$ cat src/rtl/tdm_demux8.sv
// tdm_demux8: receive end of an 8:1 time-division link.
// Tracks the slot index, collects one W-bit sample per slot into a shadow
// register and publishes a complete 8-channel frame on a registered bus.
//
// Ports:
//   clk         rising-edge clock
//   rst_n       asynchronous active-low reset
//   en          slot strobe; one slot consumed per cycle with en=1
//   D           serial slot data (channel i carried in slot i)
//   frame_sync  marks the slot-0 cycle; qualified by en
//   O           frame output; channel i at O[i*W +: W]
//   frame_valid one-cycle pulse: O holds a newly completed frame
//   S           current expected slot index
//   locked      frame alignment acquired
//   sync_err    one-cycle pulse: frame_sync arrived mid-frame
module tdm_demux8 #(
   parameter int unsigned W = 1
) (
   input  logic           clk,
   input  logic           rst_n,
   input  logic           en,
   input  logic [W-1:0]   D,
   input  logic           frame_sync,
   output logic [8*W-1:0] O,
   output logic           frame_valid,
   output logic [2:0]     S,
   output logic           locked,
   output logic           sync_err
);

   typedef enum logic [0:0] {StUnlocked, StLocked} state_e;

   state_e         state_q, state_d;
   logic [2:0]     s_q, s_d;
   // Slot 7 is never stored: it goes straight from D into the published frame.
   logic [7*W-1:0] shadow_q, shadow_d;
   logic [8*W-1:0] o_q, o_d;
   logic           fv_q, fv_d;
   logic           se_q, se_d;

   always_comb begin
      state_d  = state_q;
      s_d      = s_q;
      shadow_d = shadow_q;
      o_d      = o_q;
      fv_d     = 1'b0;
      se_d     = 1'b0;
      if (en) begin
         unique case (state_q)
            StUnlocked: begin
               if (frame_sync) begin
                  shadow_d[W-1:0] = D;
                  s_d             = 3'd1;
                  state_d         = StLocked;
               end
            end
            StLocked: begin
               if (frame_sync && (s_q != 3'd0)) begin
                  // Misaligned sync: drop the partial frame and restart at slot 1.
                  se_d            = 1'b1;
                  shadow_d[W-1:0] = D;
                  s_d             = 3'd1;
               end else if (s_q == 3'd7) begin
                  o_d  = {D, shadow_q};
                  fv_d = 1'b1;
                  s_d  = 3'd0;
               end else begin
                  shadow_d[int'(s_q)*W +: W] = D;
                  s_d                        = s_q + 3'd1;
               end
            end
            default: state_d = StUnlocked;
         endcase
      end
   end

   always_ff @(posedge clk or negedge rst_n) begin
      if (!rst_n) begin
         state_q  <= StUnlocked;
         s_q      <= 3'd0;
         shadow_q <= '0;
         o_q      <= '0;
         fv_q     <= 1'b0;
         se_q     <= 1'b0;
      end else begin
         state_q  <= state_d;
         s_q      <= s_d;
         shadow_q <= shadow_d;
         o_q      <= o_d;
         fv_q     <= fv_d;
         se_q     <= se_d;
      end
   end

   assign O           = o_q;
   assign frame_valid = fv_q;
   assign S           = s_q;
   assign locked      = (state_q == StLocked);
   assign sync_err    = se_q;

endmodule

$ cat config.mk
export PLATFORM = asap7
export DESIGN_NAME = tdm_demux8
export DESIGN_NICKNAME = d
export VERILOG_FILES = /design/src/rtl/tdm_demux8.sv
export SDC_FILE = /design/constraint.sdc
export NUM_CORES = 1
export LEC_CHECK = 0
export ABC_AREA = 1
export BUFFER_PORTS_ARGS = -buffer_cell BUFx2_ASAP7_75t_R
export CAP_MARGIN = 20
export CELL_PAD_IN_SITES_DETAIL_PLACEMENT = 0
export CELL_PAD_IN_SITES_GLOBAL_PLACEMENT = 1
export CORE_UTILIZATION = 46
export CORNER = BC
export DETAILED_ROUTE_END_ITERATION = 12
export HOLD_SLACK_MARGIN = 12.0
export PLACE_DENSITY_LB_ADDON = 0.08
export SLEW_MARGIN = 5
export SYNTH_ARGS = -nofsm -noshare
export SYNTH_HDL_FRONTEND = slang
export SYNTH_SLANG_ARGS = --single-unit
$ cat constraint.sdc
# times in ps, capacitances in fF
create_clock -name clk -period 190 [get_ports clk]
set_input_delay 38 -clock clk [delete_from_list [all_inputs] [get_ports clk]]
set_output_delay 38 -clock clk [all_outputs]
set_load 10 [all_outputs]
==> metrics.md, run 1 <==
| Metric | Value |
|---|---|
| Critical Path Start Type | `flip-flop` |
| Compound-Gate Fraction of Synth Area | `13.38%` |
| # setup viols final | `0` |
| Flop pwr share | `33.6%` |
| CP Launch Point | `S[2]` |
| Internal Power | `422.2 uW` |
| Vias | `1,174` |
| Routed wl M4 | `25 um` |
| Wire length on M3 | `148 um` |
| Clk pwr share | `14.1%` |
| Peak supply drop | `0.007457 V` |
| RSZ-0062 raised after global routing | `false` |
| Synth-to-Final Area Change | `21.40%` |
| First-pass GRT wire length | `513 um` |
| Total of max-cap violations | `0` |
| Max clock buf depth | `2` |
| Starting Density | `48.20%` |
| ANT cells | `0` |
| Nets | `183` |
| Worst Hold Class | `primary input to flip-flop` |
| Post-route ant nets | `0` |
| Total Wirelength | `296 um` |
| Switching Fraction | `46.22%` |
| # IOs | `19` |
| Count of input and output buffers | `18` |
| Async SR Flop Fraction | `100.0%` |
| Post-synthesis xor/xnor area fraction | `0%` |
| Crit end category | `output pin` |
| Share of cells above drive strength 1 | `37.29%` |
| Placed inst area | `22.22 um^2` |
| Clock Latency Late Sink | `35 ps` |
| Post-CTS Resized | `0` |
| GRT Residual Overflow | `0` |
| DIE AREA | `71.20 um^2` |
| Leakage | `0.01243 uW` |
| Slew @ Worst Pin | `69.34 ps` |
| Final Max Slew Viols | `0` |
| Largest net degree at the start of global routing | `22` |
| Most frequent cells in the layout | `BUFx2 (22), DFFASRHQNx1 (21), TIEHIx1 (21), INVx1 (17), NAND2x2 (16)` |
| Area share of and/or/nand/nor cells after synthesis | `33.26%` |
| Reg2Reg Depth | `6` |
| Post-synthesis cell area | `19.07 um^2` |
| Critical path required time | `152 ps` |
| Cell count after synthesis | `132` |
| Post-route clock skew | `3.108 ps` |
| Status | `completed` |
| Die X | `8.438 um` |
| Max-slew headroom | `78.33%` |
| Via-per-instance ratio | `5.265` |
| Hold_sp | `en` |
| Critical path peak fanout | `9` |
| PD cells | `33,910 nW/um^2` |
| CTS tree | `built` |
| Crit Reg-Reg Endpoint | `O[2]` |
| Synth Warn # | `1` |
| Fin area | `23.15 um^2` |
| Clock transition at path regs | `28 ps` |
| Number of synthesized register bits | `21` |
| Syn Area/Cell | `0.1445 um^2` |
| Fin. Hold Viols | `0` |
| Adder-Cell Fraction of Synth Area | `0%` |
| Yosys cell types | `26` |
| Global Route Usage Sum | `5.782%` |
| Die Y | `8.438 um` |
| WP data arrival | `136 ps` |
| Post-synth top flop | `DFFASRHQNx1` |
| Vias in the first global route | `1,148` |
| Worst Hold End | `locked` |
| Fin crit period | `174.0 ps` |
| Final setup TNS | `0 ps` |
| CTS buffer count | `3` |
| Net switching power | `362.9 uW` |
| Root buffer cell | `BUFx2` |
| Wl on M2 | `115 um` |
| Drt first-iter violations | `11` |
| Drt first pass iters | `2` |
| Sink Count | `21` |
| Reg2reg setup slack | `19 ps` |
| Leading cell type in the layout, fill and taps excluded | `BUFx2` |
| F_max | `5.746 GHz` |
| GPL Wtd Cong | `0.4880` |
| WHS Path Cells | `2` |
| Worst r2r src | `S[1]` |
| Routed WL per cell | `1.327 um` |
| Seq/Total Area, Yosys | `41.74%` |
| Final period util | `91.59%` |
| Cell row count | `23` |
| Logic pwr share | `52.3%` |
| CTS H-Tree Depth | `1` |
| Area of the core | `39.57 um^2` |
| Post-route DRC | `0` |
| Detail Placement HPWL | `226.6 um` |
| Combinational family with the most area after synthesis | `simple AND/OR/NAND/NOR gates` |
| Crit Path Category | `flip-flop to output pin` |
## flip-flops by register name (all words and copies together), names as in the netlist
signal	cells
O	8
shadow_q	7
locked	1
sync_err	1
frame_valid	1
S	3
## area by class of cell
| class | instances | area (um^2) |
|---|---|---|
| flip-flops and latches | 21 | 7.961 |
| inverters | 27 | 1.385 |
| well taps | 46 | 1.341 |
| tie cells | 21 | 0.9185 |
| multi-input cells | 77 | 8.894 |
| fillers | 234 | 16.42 |
| repair buffers | 27 | 2.202 |
| clock buffers | 4 | 0.4520 |
## logic make-up after synthesis
family          after synthesis
simple gates                 52
flops                        21
buf+inv                      33
compound gates               25
other cells                   1
## power groups by stage
stage	Combinational, uW	Sequential [uW]	Clock [uW]
2_1_floorplan	354	264	0
3_3_place_gp	394	273	0
3_5_place_dp	396	275	0
4_1_cts	413	264	113
5_1_grt	425	267	116
6_report	411	264	110
## worst max-delay path by stage
| stage | to |
|---|---|
| after floorplan | shadow_q[1] |
| after global placement | O[0] |
| after detailed placement | O[2] |
| after CTS | S[2] |
| after global routing | S[2] |
| final | S[2] |
## what timing repair did
action	in CTS	in global routing
setup buffers	4	0
endpoints found under the hold margin	21	0
hold buffers	1	0
setup endpoints to repair	2	0
## metal layers
metal	part of all wire [%]	global-route usage (%)
M6	0	0
M4	8.4	2.341
M7	0	0
M5	2.4	1.575
M3	50	11.67
M2	39	12.69
## worst max-delay path, cell delays in order, from the launching register on
cell and delay [ps]:
DFFASRHQNx1 55, INVx4 15, BUFx2 29
## metrics by stage
stage	utilization, %	total power [uW]	cells	setup slack [ps]	hold WS, ps
floorplan	-	617.6	152	30.24	21.10
global placement	56.15	667.9	214	22.01	38.03
detailed placement	56.15	671.3	214	20.07	38.20
CTS	58.51	790.6	223	14.75	15.63
global route	58.51	809.2	223	12.16	14.56
finish	58.51	785.1	223	15.97	16.31
## cell usage after synthesis (3+ instances only)
| library cell | n | area share [%] |
|---|---|---|
| AND2x2 | 3 | 1.4 |
| AND3x1 | 7 | 3.2 |
| AO21x1 | 12 | 5.5 |
| DFFASRHQNx1 | 21 | 42 |
| INVx1 | 17 | 3.9 |
| INVx2 | 7 | 2.1 |
| NAND2x1 | 9 | 4.1 |
| NAND2x2 | 16 | 12 |
| NAND3x1 | 7 | 5.9 |
| NOR2x2 | 4 | 3.1 |
| OAI21x1 | 10 | 6.1 |
Note: power is estimated with default switching activity, not from simulation.
==> inputs of run 2 (changes only) <==
--- a/config.mk
+++ b/config.mk
@@ -5,12 +5,11 @@
 export SDC_FILE = /design/constraint.sdc
 export NUM_CORES = 1
 export LEC_CHECK = 0
-export ABC_AREA = 1
 export BUFFER_PORTS_ARGS = -buffer_cell BUFx2_ASAP7_75t_R
 export CAP_MARGIN = 20
 export CELL_PAD_IN_SITES_DETAIL_PLACEMENT = 0
 export CELL_PAD_IN_SITES_GLOBAL_PLACEMENT = 1
-export CORE_UTILIZATION = 46
+export CORE_UTILIZATION = 44
 export CORNER = BC
 export DETAILED_ROUTE_END_ITERATION = 12
 export HOLD_SLACK_MARGIN = 12.0
==> run 2 against run 1 <==
  * Worst hold slack gained 3.4 ps
  * Critical path depth grew 2
  * Cell count shrank 15%
  * Non-clock buffer count shrank 2
  * Synthesized cell count shrank 21%
  * Largest power group unchanged
==> metrics.md, run 2 <==
| Metric | Value |
|---|---|
| # setup viols final | `0 (unchanged)` |
| Clk pwr share | `12.2% (was 14.1%)` |
| Setup bufs post-CTS | `0 (was 4)` |
| Nets | `154 (was 183)` |
| Yosys cell types | `25 (was 26)` |
| Fin. Hold Viols | `0 (unchanged)` |
| Drt first-iter violations | `20 (was 11)` |
| GPL Wtd Cong | `0.5043 (was 0.4880)` |
| Reg2Reg Depth | `4 (was 6)` |
| Fin crit period | `183.8 ps (was 174.0 ps)` |
| Adder-Cell Fraction of Synth Area | `0% (unchanged)` |
| First-pass GRT wire length | `443 um (was 513 um)` |
| Final setup TNS | `0 ps (unchanged)` |
| Switching Fraction | `43.68% (was 46.22%)` |
| Placed inst area | `18.44 um^2 (was 22.22 um^2)` |
| Leading cell type in the layout, fill and taps excluded | `BUFx2 (unchanged)` |
| Detail Placement HPWL | `198.7 um (was 226.6 um)` |
| GRT Residual Overflow | `0 (unchanged)` |
| Synth-to-Final Area Change | `25.96% (was 21.40%)` |
| Fin area | `18.82 um^2 (was 23.15 um^2)` |
| Overall power | `639.4 uW (was 785.1 uW)` |
| WP data arrival | `207 ps (was 136 ps)` |
| Crit path depth | `4 (was 2)` |
| Status | `completed (unchanged)` |
| Max reg flops | `8 (unchanged)` |
| Crit end category | `flip-flop (was output pin)` |
| Worst-path cell with the longest stage delay | `OR5x1 (was DFFASRHQNx1)` |
| ANT cells | `0 (unchanged)` |
| Final period util | `96.73% (was 91.59%)` |
| Peak supply drop | `0.01765 V (was 0.007457 V)` |
| Global Route Usage Sum | `5.800% (was 5.782%)` |
| Vias in the first global route | `996 (was 1,148)` |
| Clock Latency Late Sink | `34 ps (was 35 ps)` |
| Via-per-instance ratio | `5.405 (was 5.265)` |
| Total Wirelength | `259 um (was 296 um)` |
| Crit Path Category | `flip-flop to flip-flop (was flip-flop to output pin)` |
| Slew @ Worst Pin | `67.74 ps (was 69.34 ps)` |
| Critical Path, Cell by Cell | `OR2x2, OR5x1, INVx2, OA21x2 (was INVx4, BUFx2)` |
| Vias | `1,027 (was 1,174)` |
| Critical Path Start Type | `flip-flop (unchanged)` |
| Count of input and output buffers | `18 (unchanged)` |
| F_max | `5.441 GHz (was 5.746 GHz)` |
| Final Max Slew Viols | `0 (unchanged)` |
| Synth Warn # | `1 (unchanged)` |
| Critical path peak fanout | `11 (was 9)` |
| CP top delay family | `simple AND/OR/NAND/NOR gates (was flip-flops)` |
| Cell taking the most area after synthesis | `DFFASRHQNx1 (unchanged)` |
| DIE AREA | `61.26 um^2 (was 71.20 um^2)` |
| Slowest stage delay, CP | `59 ps (was 55 ps)` |
| Max clock buf depth | `2 (unchanged)` |
| Sink Count | `21 (unchanged)` |
| PD cells | `33,970 nW/um^2 (was 33,910 nW/um^2)` |
| # IOs | `19 (unchanged)` |
| CTS tree | `built (unchanged)` |
| Post-route clock skew | `2.926 ps (was 3.108 ps)` |
| Critical path required time | `213 ps (was 152 ps)` |
| Syn Area/Cell | `0.1437 um^2 (was 0.1445 um^2)` |
| Die Y | `7.827 um (was 8.438 um)` |
| Crit Reg-Reg Endpoint | `O[7] (was O[2])` |
| Area share of and/or/nand/nor cells after synthesis | `21.17% (was 33.26%)` |
| Post-synth top flop | `DFFASRHQNx1 (unchanged)` |
| Largest cells by area after synthesis | `DFFASRHQNx1 (53%), INVx1 (5.6%), AO21x1 (5.3%), OA21x2 (4.1%), AOI21x1 (3.9%) (was DFFASRHQNx1 (42%), NAND2x2 (12%), OAI21x1 (6.1%), NAND3x1 (5.9%), AO21x1 (5.5%))` |
| Post-route ant nets | `0 (unchanged)` |
| Starting Density | `45.62% (was 48.20%)` |
| Most frequent cells in the layout | `BUFx2 (22), DFFASRHQNx1 (21), TIEHIx1 (21), INVx1 (19), AO21x1 (9) (was BUFx2 (22), DFFASRHQNx1 (21), TIEHIx1 (21), INVx1 (17), NAND2x2 (16))` |
| CTS buffer count | `3 (unchanged)` |
| Compound-Gate Fraction of Synth Area | `15.61% (was 13.38%)` |
| Post-synth top cells | `DFFASRHQNx1 (21), INVx1 (19), AO21x1 (9), OA21x2 (6) (was DFFASRHQNx1 (21), INVx1 (17), NAND2x2 (16), AO21x1 (12), OAI21x1 (10))` |
| RSZ-0062 raised after global routing | `false (unchanged)` |
| Post-synthesis cell area | `14.94 um^2 (was 19.07 um^2)` |
| Drt first pass iters | `2 (unchanged)` |
| Logic pwr share | `47.4% (was 52.3%)` |
| Total of max-cap violations | `0 (unchanged)` |
| Net switching power | `279.3 uW (was 362.9 uW)` |
| Flop pwr share | `40.3% (was 33.6%)` |
| Routed WL per cell | `1.363 um (was 1.327 um)` |
| Async SR Flop Fraction | `100.0% (unchanged)` |
| Cell row count | `21 (was 23)` |
| Seq/Total Area, Yosys | `53.27% (was 41.74%)` |
| CP bufs+invs | `1 (was 2)` |
| Post-route DRC | `0 (unchanged)` |
| Max-slew headroom | `78.83% (was 78.33%)` |
| Cell count after synthesis | `104 (was 132)` |
| Post-synthesis xor/xnor area fraction | `0% (unchanged)` |
| Share of cells above drive strength 1 | `32.43% (was 37.29%)` |
| Die X | `7.827 um (was 8.438 um)` |
| Clock transition at path regs | `26 ps (was 28 ps)` |
| Worst Hold Class | `primary input to async pin (was primary input to flip-flop)` |
| CTS H-Tree Depth | `1 (unchanged)` |
| Cell with the most instances after synthesis | `DFFASRHQNx1 (unchanged)` |
| Post-synth top area share | `53.27% (was 41.74%)` |
| Area of the core | `32.76 um^2 (was 39.57 um^2)` |
| Largest net degree at the start of global routing | `22 (unchanged)` |
| Root buffer cell | `BUFx2 (unchanged)` |
| Combinational family with the most area after synthesis | `simple AND/OR/NAND/NOR gates (unchanged)` |
| Number of synthesized register bits | `21 (unchanged)` |
| Leakage | `0.009082 uW (was 0.01243 uW)` |
| Reg2reg setup slack | `6 ps (was 19 ps)` |
| Worst r2r src | `locked (was S[1])` |
| Internal Power | `360.1 uW (was 422.2 uW)` |
==> run 2: final cells by class <==
cell class	instances	area [um^2]
fill	188	13.94
sequential	21	7.961
multi-input combinational	55	5.497
timing repair buffer	25	1.925
tap	42	1.225
inverter	22	1.006
tie	21	0.9185
clock buffer	4	0.2916
==> run 2: per-layer routing <==
layer  global-route usage [%]  vias to the layer above  wire length, um
M1                          -                      408                -
M2                      12.28                      558               99
M3                      11.83                       51              130
M4                      2.361                       10               22
M5                      2.089                        0                7
M6                          0                        0                0
M7                          0                        -                0
==> run 2: power by group through the flow <==
stage                     clock (uW)  sequential (uW)  combinational [uW]
after floorplan                    0              260                 248
after global placement             0              264                 302
after detailed placement           0              264                 304
after CTS                       79.6              259                 305
after global routing            84.2              262                 314
final                           78.2              258                 303
==> run 2: kinds of logic after synthesis <==
| family | Yosys count |
|---|---|
| AND/OR/NAND/NOR | 32 |
| buffers and inverters | 27 |
| flip-flops | 21 |
| other | 1 |
| AO/OA/AOI/OAI | 23 |
==> run 2: how the worst max path moves through the flow <==
| stage | startpoint | endpoint |
|---|---|---|
| global placement | en | O[7] |
| floorplan | locked | shadow_q[4] |
| CTS | locked | locked |
| global route | locked | O[7] |
| finish | locked | O[7] |
| detailed placement | en | O[7] |
==> run 2: timing repair <==
| item | CTS | global route |
|---|---|---|
| gates resized for setup | 0 | 1 |
| hold buffers | 1 | 0 |
| endpoints found under the hold margin | 21 | 0 |
| setup endpoints to repair | 0 | 1 |
==> run 2: metrics by stage <==
step	worst slack [ps]	util (%)	hold WS [ps]	instances
global placement	8.664	56.30	40.80	185
floorplan	4.108	-	21.10	124
finish	6.216	57.45	19.74	190
detailed placement	5.032	56.30	41.06	185
CTS	1.685	57.41	20.32	190
global route	0.1198	57.45	20.55	190
==> inputs of run 3 (changes only) <==
--- a/config.mk
+++ b/config.mk
@@ -9,7 +9,7 @@
 export CAP_MARGIN = 20
 export CELL_PAD_IN_SITES_DETAIL_PLACEMENT = 0
 export CELL_PAD_IN_SITES_GLOBAL_PLACEMENT = 1
-export CORE_UTILIZATION = 44
+export CORE_UTILIZATION = 35
 export CORNER = BC
 export DETAILED_ROUTE_END_ITERATION = 12
 export HOLD_SLACK_MARGIN = 12.0
==> constraint.sdc (replaced) <==
# times in ps, capacitances in fF
create_clock -name clk -period 190 [get_ports clk]
set_input_delay 9.5 -clock clk [delete_from_list [all_inputs] [get_ports clk]]
set_output_delay 9.5 -clock clk [all_outputs]
set_load 10 [all_outputs]
==> run 3 against run 2 <==
  * Sequential power about the same
  * Wire length increased by 6.2%
  * Die area increased by 19%
  * Utilization decreased by 8.8 points
  * Non-clock buffer count increased by 9
  * Largest cell class unchanged
  * Highest routed layer unchanged
==> metrics.md, run 3 (synthesized netlist as in run 2, its figures left out) <==
| Metric | Value |
|---|---|
| Slowest stage delay, CP | `55 ps (was 59 ps)` |
| F_max | `5.687 GHz (was 5.441 GHz)` |
| Area of the core | `40.24 um^2 (was 32.76 um^2)` |
| Count of input and output buffers | `18 (unchanged)` |
| Drt first pass iters | `2 (unchanged)` |
| Total of max-cap violations | `0 (unchanged)` |
| Clock Latency Late Sink | `35 ps (was 34 ps)` |
| Cell row count | `23 (was 21)` |
| Max reg flops | `8 (unchanged)` |
| Root buffer cell | `BUFx2 (unchanged)` |
| Drt first-iter violations | `8 (was 20)` |
| PD cells | `33,010 nW/um^2 (was 33,970 nW/um^2)` |
| RSZ-0062 raised after global routing | `false (unchanged)` |
| Global Route Usage Sum | `5.155% (was 5.800%)` |
| Flop pwr share | `40.1% (was 40.3%)` |
| GRT Residual Overflow | `0 (unchanged)` |
| Post-route clock skew | `2.858 ps (was 2.926 ps)` |
| Internal Power | `363.6 uW (was 360.1 uW)` |
| Worst-path cell with the longest stage delay | `OR5x2 (was OR5x1)` |
| Fin. Hold Viols | `0 (unchanged)` |
| Leading cell type in the layout, fill and taps excluded | `BUFx2 (unchanged)` |
| Worst Hold Class | `primary input to async pin (unchanged)` |
| DIE AREA | `72.83 um^2 (was 61.26 um^2)` |
| Placed inst area | `18.56 um^2 (was 18.44 um^2)` |
| Max clock buf depth | `2 (unchanged)` |
| GPL Wtd Cong | `0.4784 (was 0.5043)` |
| Share of cells above drive strength 1 | `36.94% (was 32.43%)` |
| Leakage | `0.009473 uW (was 0.009082 uW)` |
| Max-slew headroom | `77.81% (was 78.83%)` |
| Routed wl M4 | `24 um (was 22 um)` |
| Most frequent cells in the layout | `BUFx2 (32), DFFASRHQNx1 (21), TIEHIx1 (21), INVx1 (19), AO21x1 (9) (was BUFx2 (22), DFFASRHQNx1 (21), TIEHIx1 (21), INVx1 (19), AO21x1 (9))` |
| Final setup TNS | `0 ps (unchanged)` |
| Die Y | `8.534 um (was 7.827 um)` |
| Fin area | `19.60 um^2 (was 18.82 um^2)` |
| Synth-to-Final Area Change | `31.13% (was 25.96%)` |
| Critical Path Start Type | `flip-flop (unchanged)` |
| Wl on M2 | `110 um (was 99 um)` |
| Routed WL per cell | `1.355 um (was 1.363 um)` |
| Switching Fraction | `43.79% (was 43.68%)` |
| Critical path required time | `213 ps (about the same)` |
| CTS tree | `built (unchanged)` |
| ANT cells | `0 (unchanged)` |
| Die X | `8.534 um (was 7.827 um)` |
| Wire length on M3 | `131 um (was 130 um)` |
| Detail Placement HPWL | `209.5 um (was 198.7 um)` |
| # IOs | `19 (unchanged)` |
| Via-per-instance ratio | `5.340 (was 5.405)` |
| CTS H-Tree Depth | `1 (unchanged)` |
| Vias | `1,084 (was 1,027)` |
| Worst r2r src | `S[0] (was locked)` |
| WP data arrival | `199 ps (was 207 ps)` |
| Status | `completed (unchanged)` |
| Post-route ant nets | `0 (unchanged)` |
| Vias in the first global route | `1,017 (was 996)` |
| # setup viols final | `0 (unchanged)` |
| Final-layout fill cell count | `242 (was 188)` |
| Final period util | `92.54% (was 96.73%)` |
| CP bufs+invs | `1 (unchanged)` |
| Sink Count | `21 (unchanged)` |
| Logic pwr share | `47.5% (was 47.4%)` |
| Critical Path, Cell by Cell | `OR2x2, OR5x2, INVx2, OA21x2 (was OR2x2, OR5x1, INVx2, OA21x2)` |
| CP Launch Point | `S[0] (was locked)` |
| Clock transition at path regs | `27 ps (was 26 ps)` |
| CP top delay family | `simple AND/OR/NAND/NOR gates (unchanged)` |
| CTS buffer count | `3 (unchanged)` |
| Starting Density | `37.14% (was 45.62%)` |
| Crit end category | `flip-flop (unchanged)` |
| Largest net degree at the start of global routing | `22 (unchanged)` |
| First-pass GRT wire length | `455 um (was 443 um)` |
| Post-route DRC | `0 (unchanged)` |
| Total Wirelength | `275 um (was 259 um)` |
| Critical path peak fanout | `11 (unchanged)` |
| Net switching power | `283.3 uW (was 279.3 uW)` |
| Fin crit period | `175.8 ps (was 183.8 ps)` |
| Nets | `163 (was 154)` |
| Clk pwr share | `12.4% (was 12.2%)` |
| Final Max Slew Viols | `0 (unchanged)` |
| Crit Path Category | `flip-flop to flip-flop (unchanged)` |
| Slew @ Worst Pin | `71.00 ps (was 67.74 ps)` |
| Peak supply drop | `0.007290 V (was 0.01765 V)` |
## run 3: area by class of cell
type | instances | area, um^2 | area share, %
flip-flops and latches | 21 | 7.961 | 40.63
multi-input cells | 55 | 5.511 | 28.13
repair buffers | 34 | 2.566 | 13.10
well taps | 46 | 1.341 | 6.845
inverters | 22 | 1.006 | 5.134
tie cells | 21 | 0.9185 | 4.688
clock buffers | 4 | 0.2916 | 1.488
## run 3: worst paths after layout
path | to | slack (ps) | depth (start not counted)
hold / removal | S[2] | 13 | 4
min in group clk | shadow_q[4] | 15 | 4
setup reg to reg | O[7] | 14 | 4
hold reg to reg | O[0] | 41 | 1
max in group asynchronous | shadow_q[0] | 159 | 4
setup / recovery | O[7] | 14 | 4
## run 3: repair_timing
| action | in CTS | in global routing |
|---|---|---|
| gates resized for setup | 0 | 1 |
| setup buffers | 0 | 0 |
| hold buffers | 10 | 0 |
| endpoints found under the hold margin | 32 | 0 |
| endpoints found under the setup margin | 0 | 1 |
## run 3: worst min-delay path, stage by stage
cell and delay (ps):
BUFx2 10, BUFx2 11, BUFx2 11, BUFx2 33
## run 3: metrics by stage
step           util, %  hold WS, ps  power (uW)  std cells  setup slack [ps]
6_report         48.70        12.96       646.9        203             14.17
5_1_grt          48.70        13.09       669.2        203             8.952
4_1_cts          48.66        14.24       652.0        203             4.405
3_5_place_dp     46.12        21.11       569.6        189             8.267
3_3_place_gp     46.12        20.63       567.7        189             10.85
2_1_floorplan        -       -7.404       508.2        124             4.108
## run 3: power groups by stage
| stage | Sequential, uW | Combinational, uW | Clock (uW) |
|---|---|---|---|
| 2_1_floorplan | 260 | 248 | 0 |
| 3_3_place_gp | 264 | 303 | 0 |
| 3_5_place_dp | 265 | 305 | 0 |
| 4_1_cts | 260 | 310 | 82.5 |
| 5_1_grt | 263 | 319 | 86.8 |
| 6_report | 259 | 307 | 80.1 |
## run 3: metal layers
| layer | up-vias | part of all wire, % | track usage [%] |
|---|---|---|---|
| M7 | - | 0 | 0 |
| M6 | 0 | 0 | 0 |
| M5 | 0 | 2.5 | 1.736 |
| M4 | 10 | 8.7 | 1.950 |
| M3 | 45 | 48 | 10.34 |
| M2 | 603 | 40 | 11.18 |
| M1 | 426 | - | - |
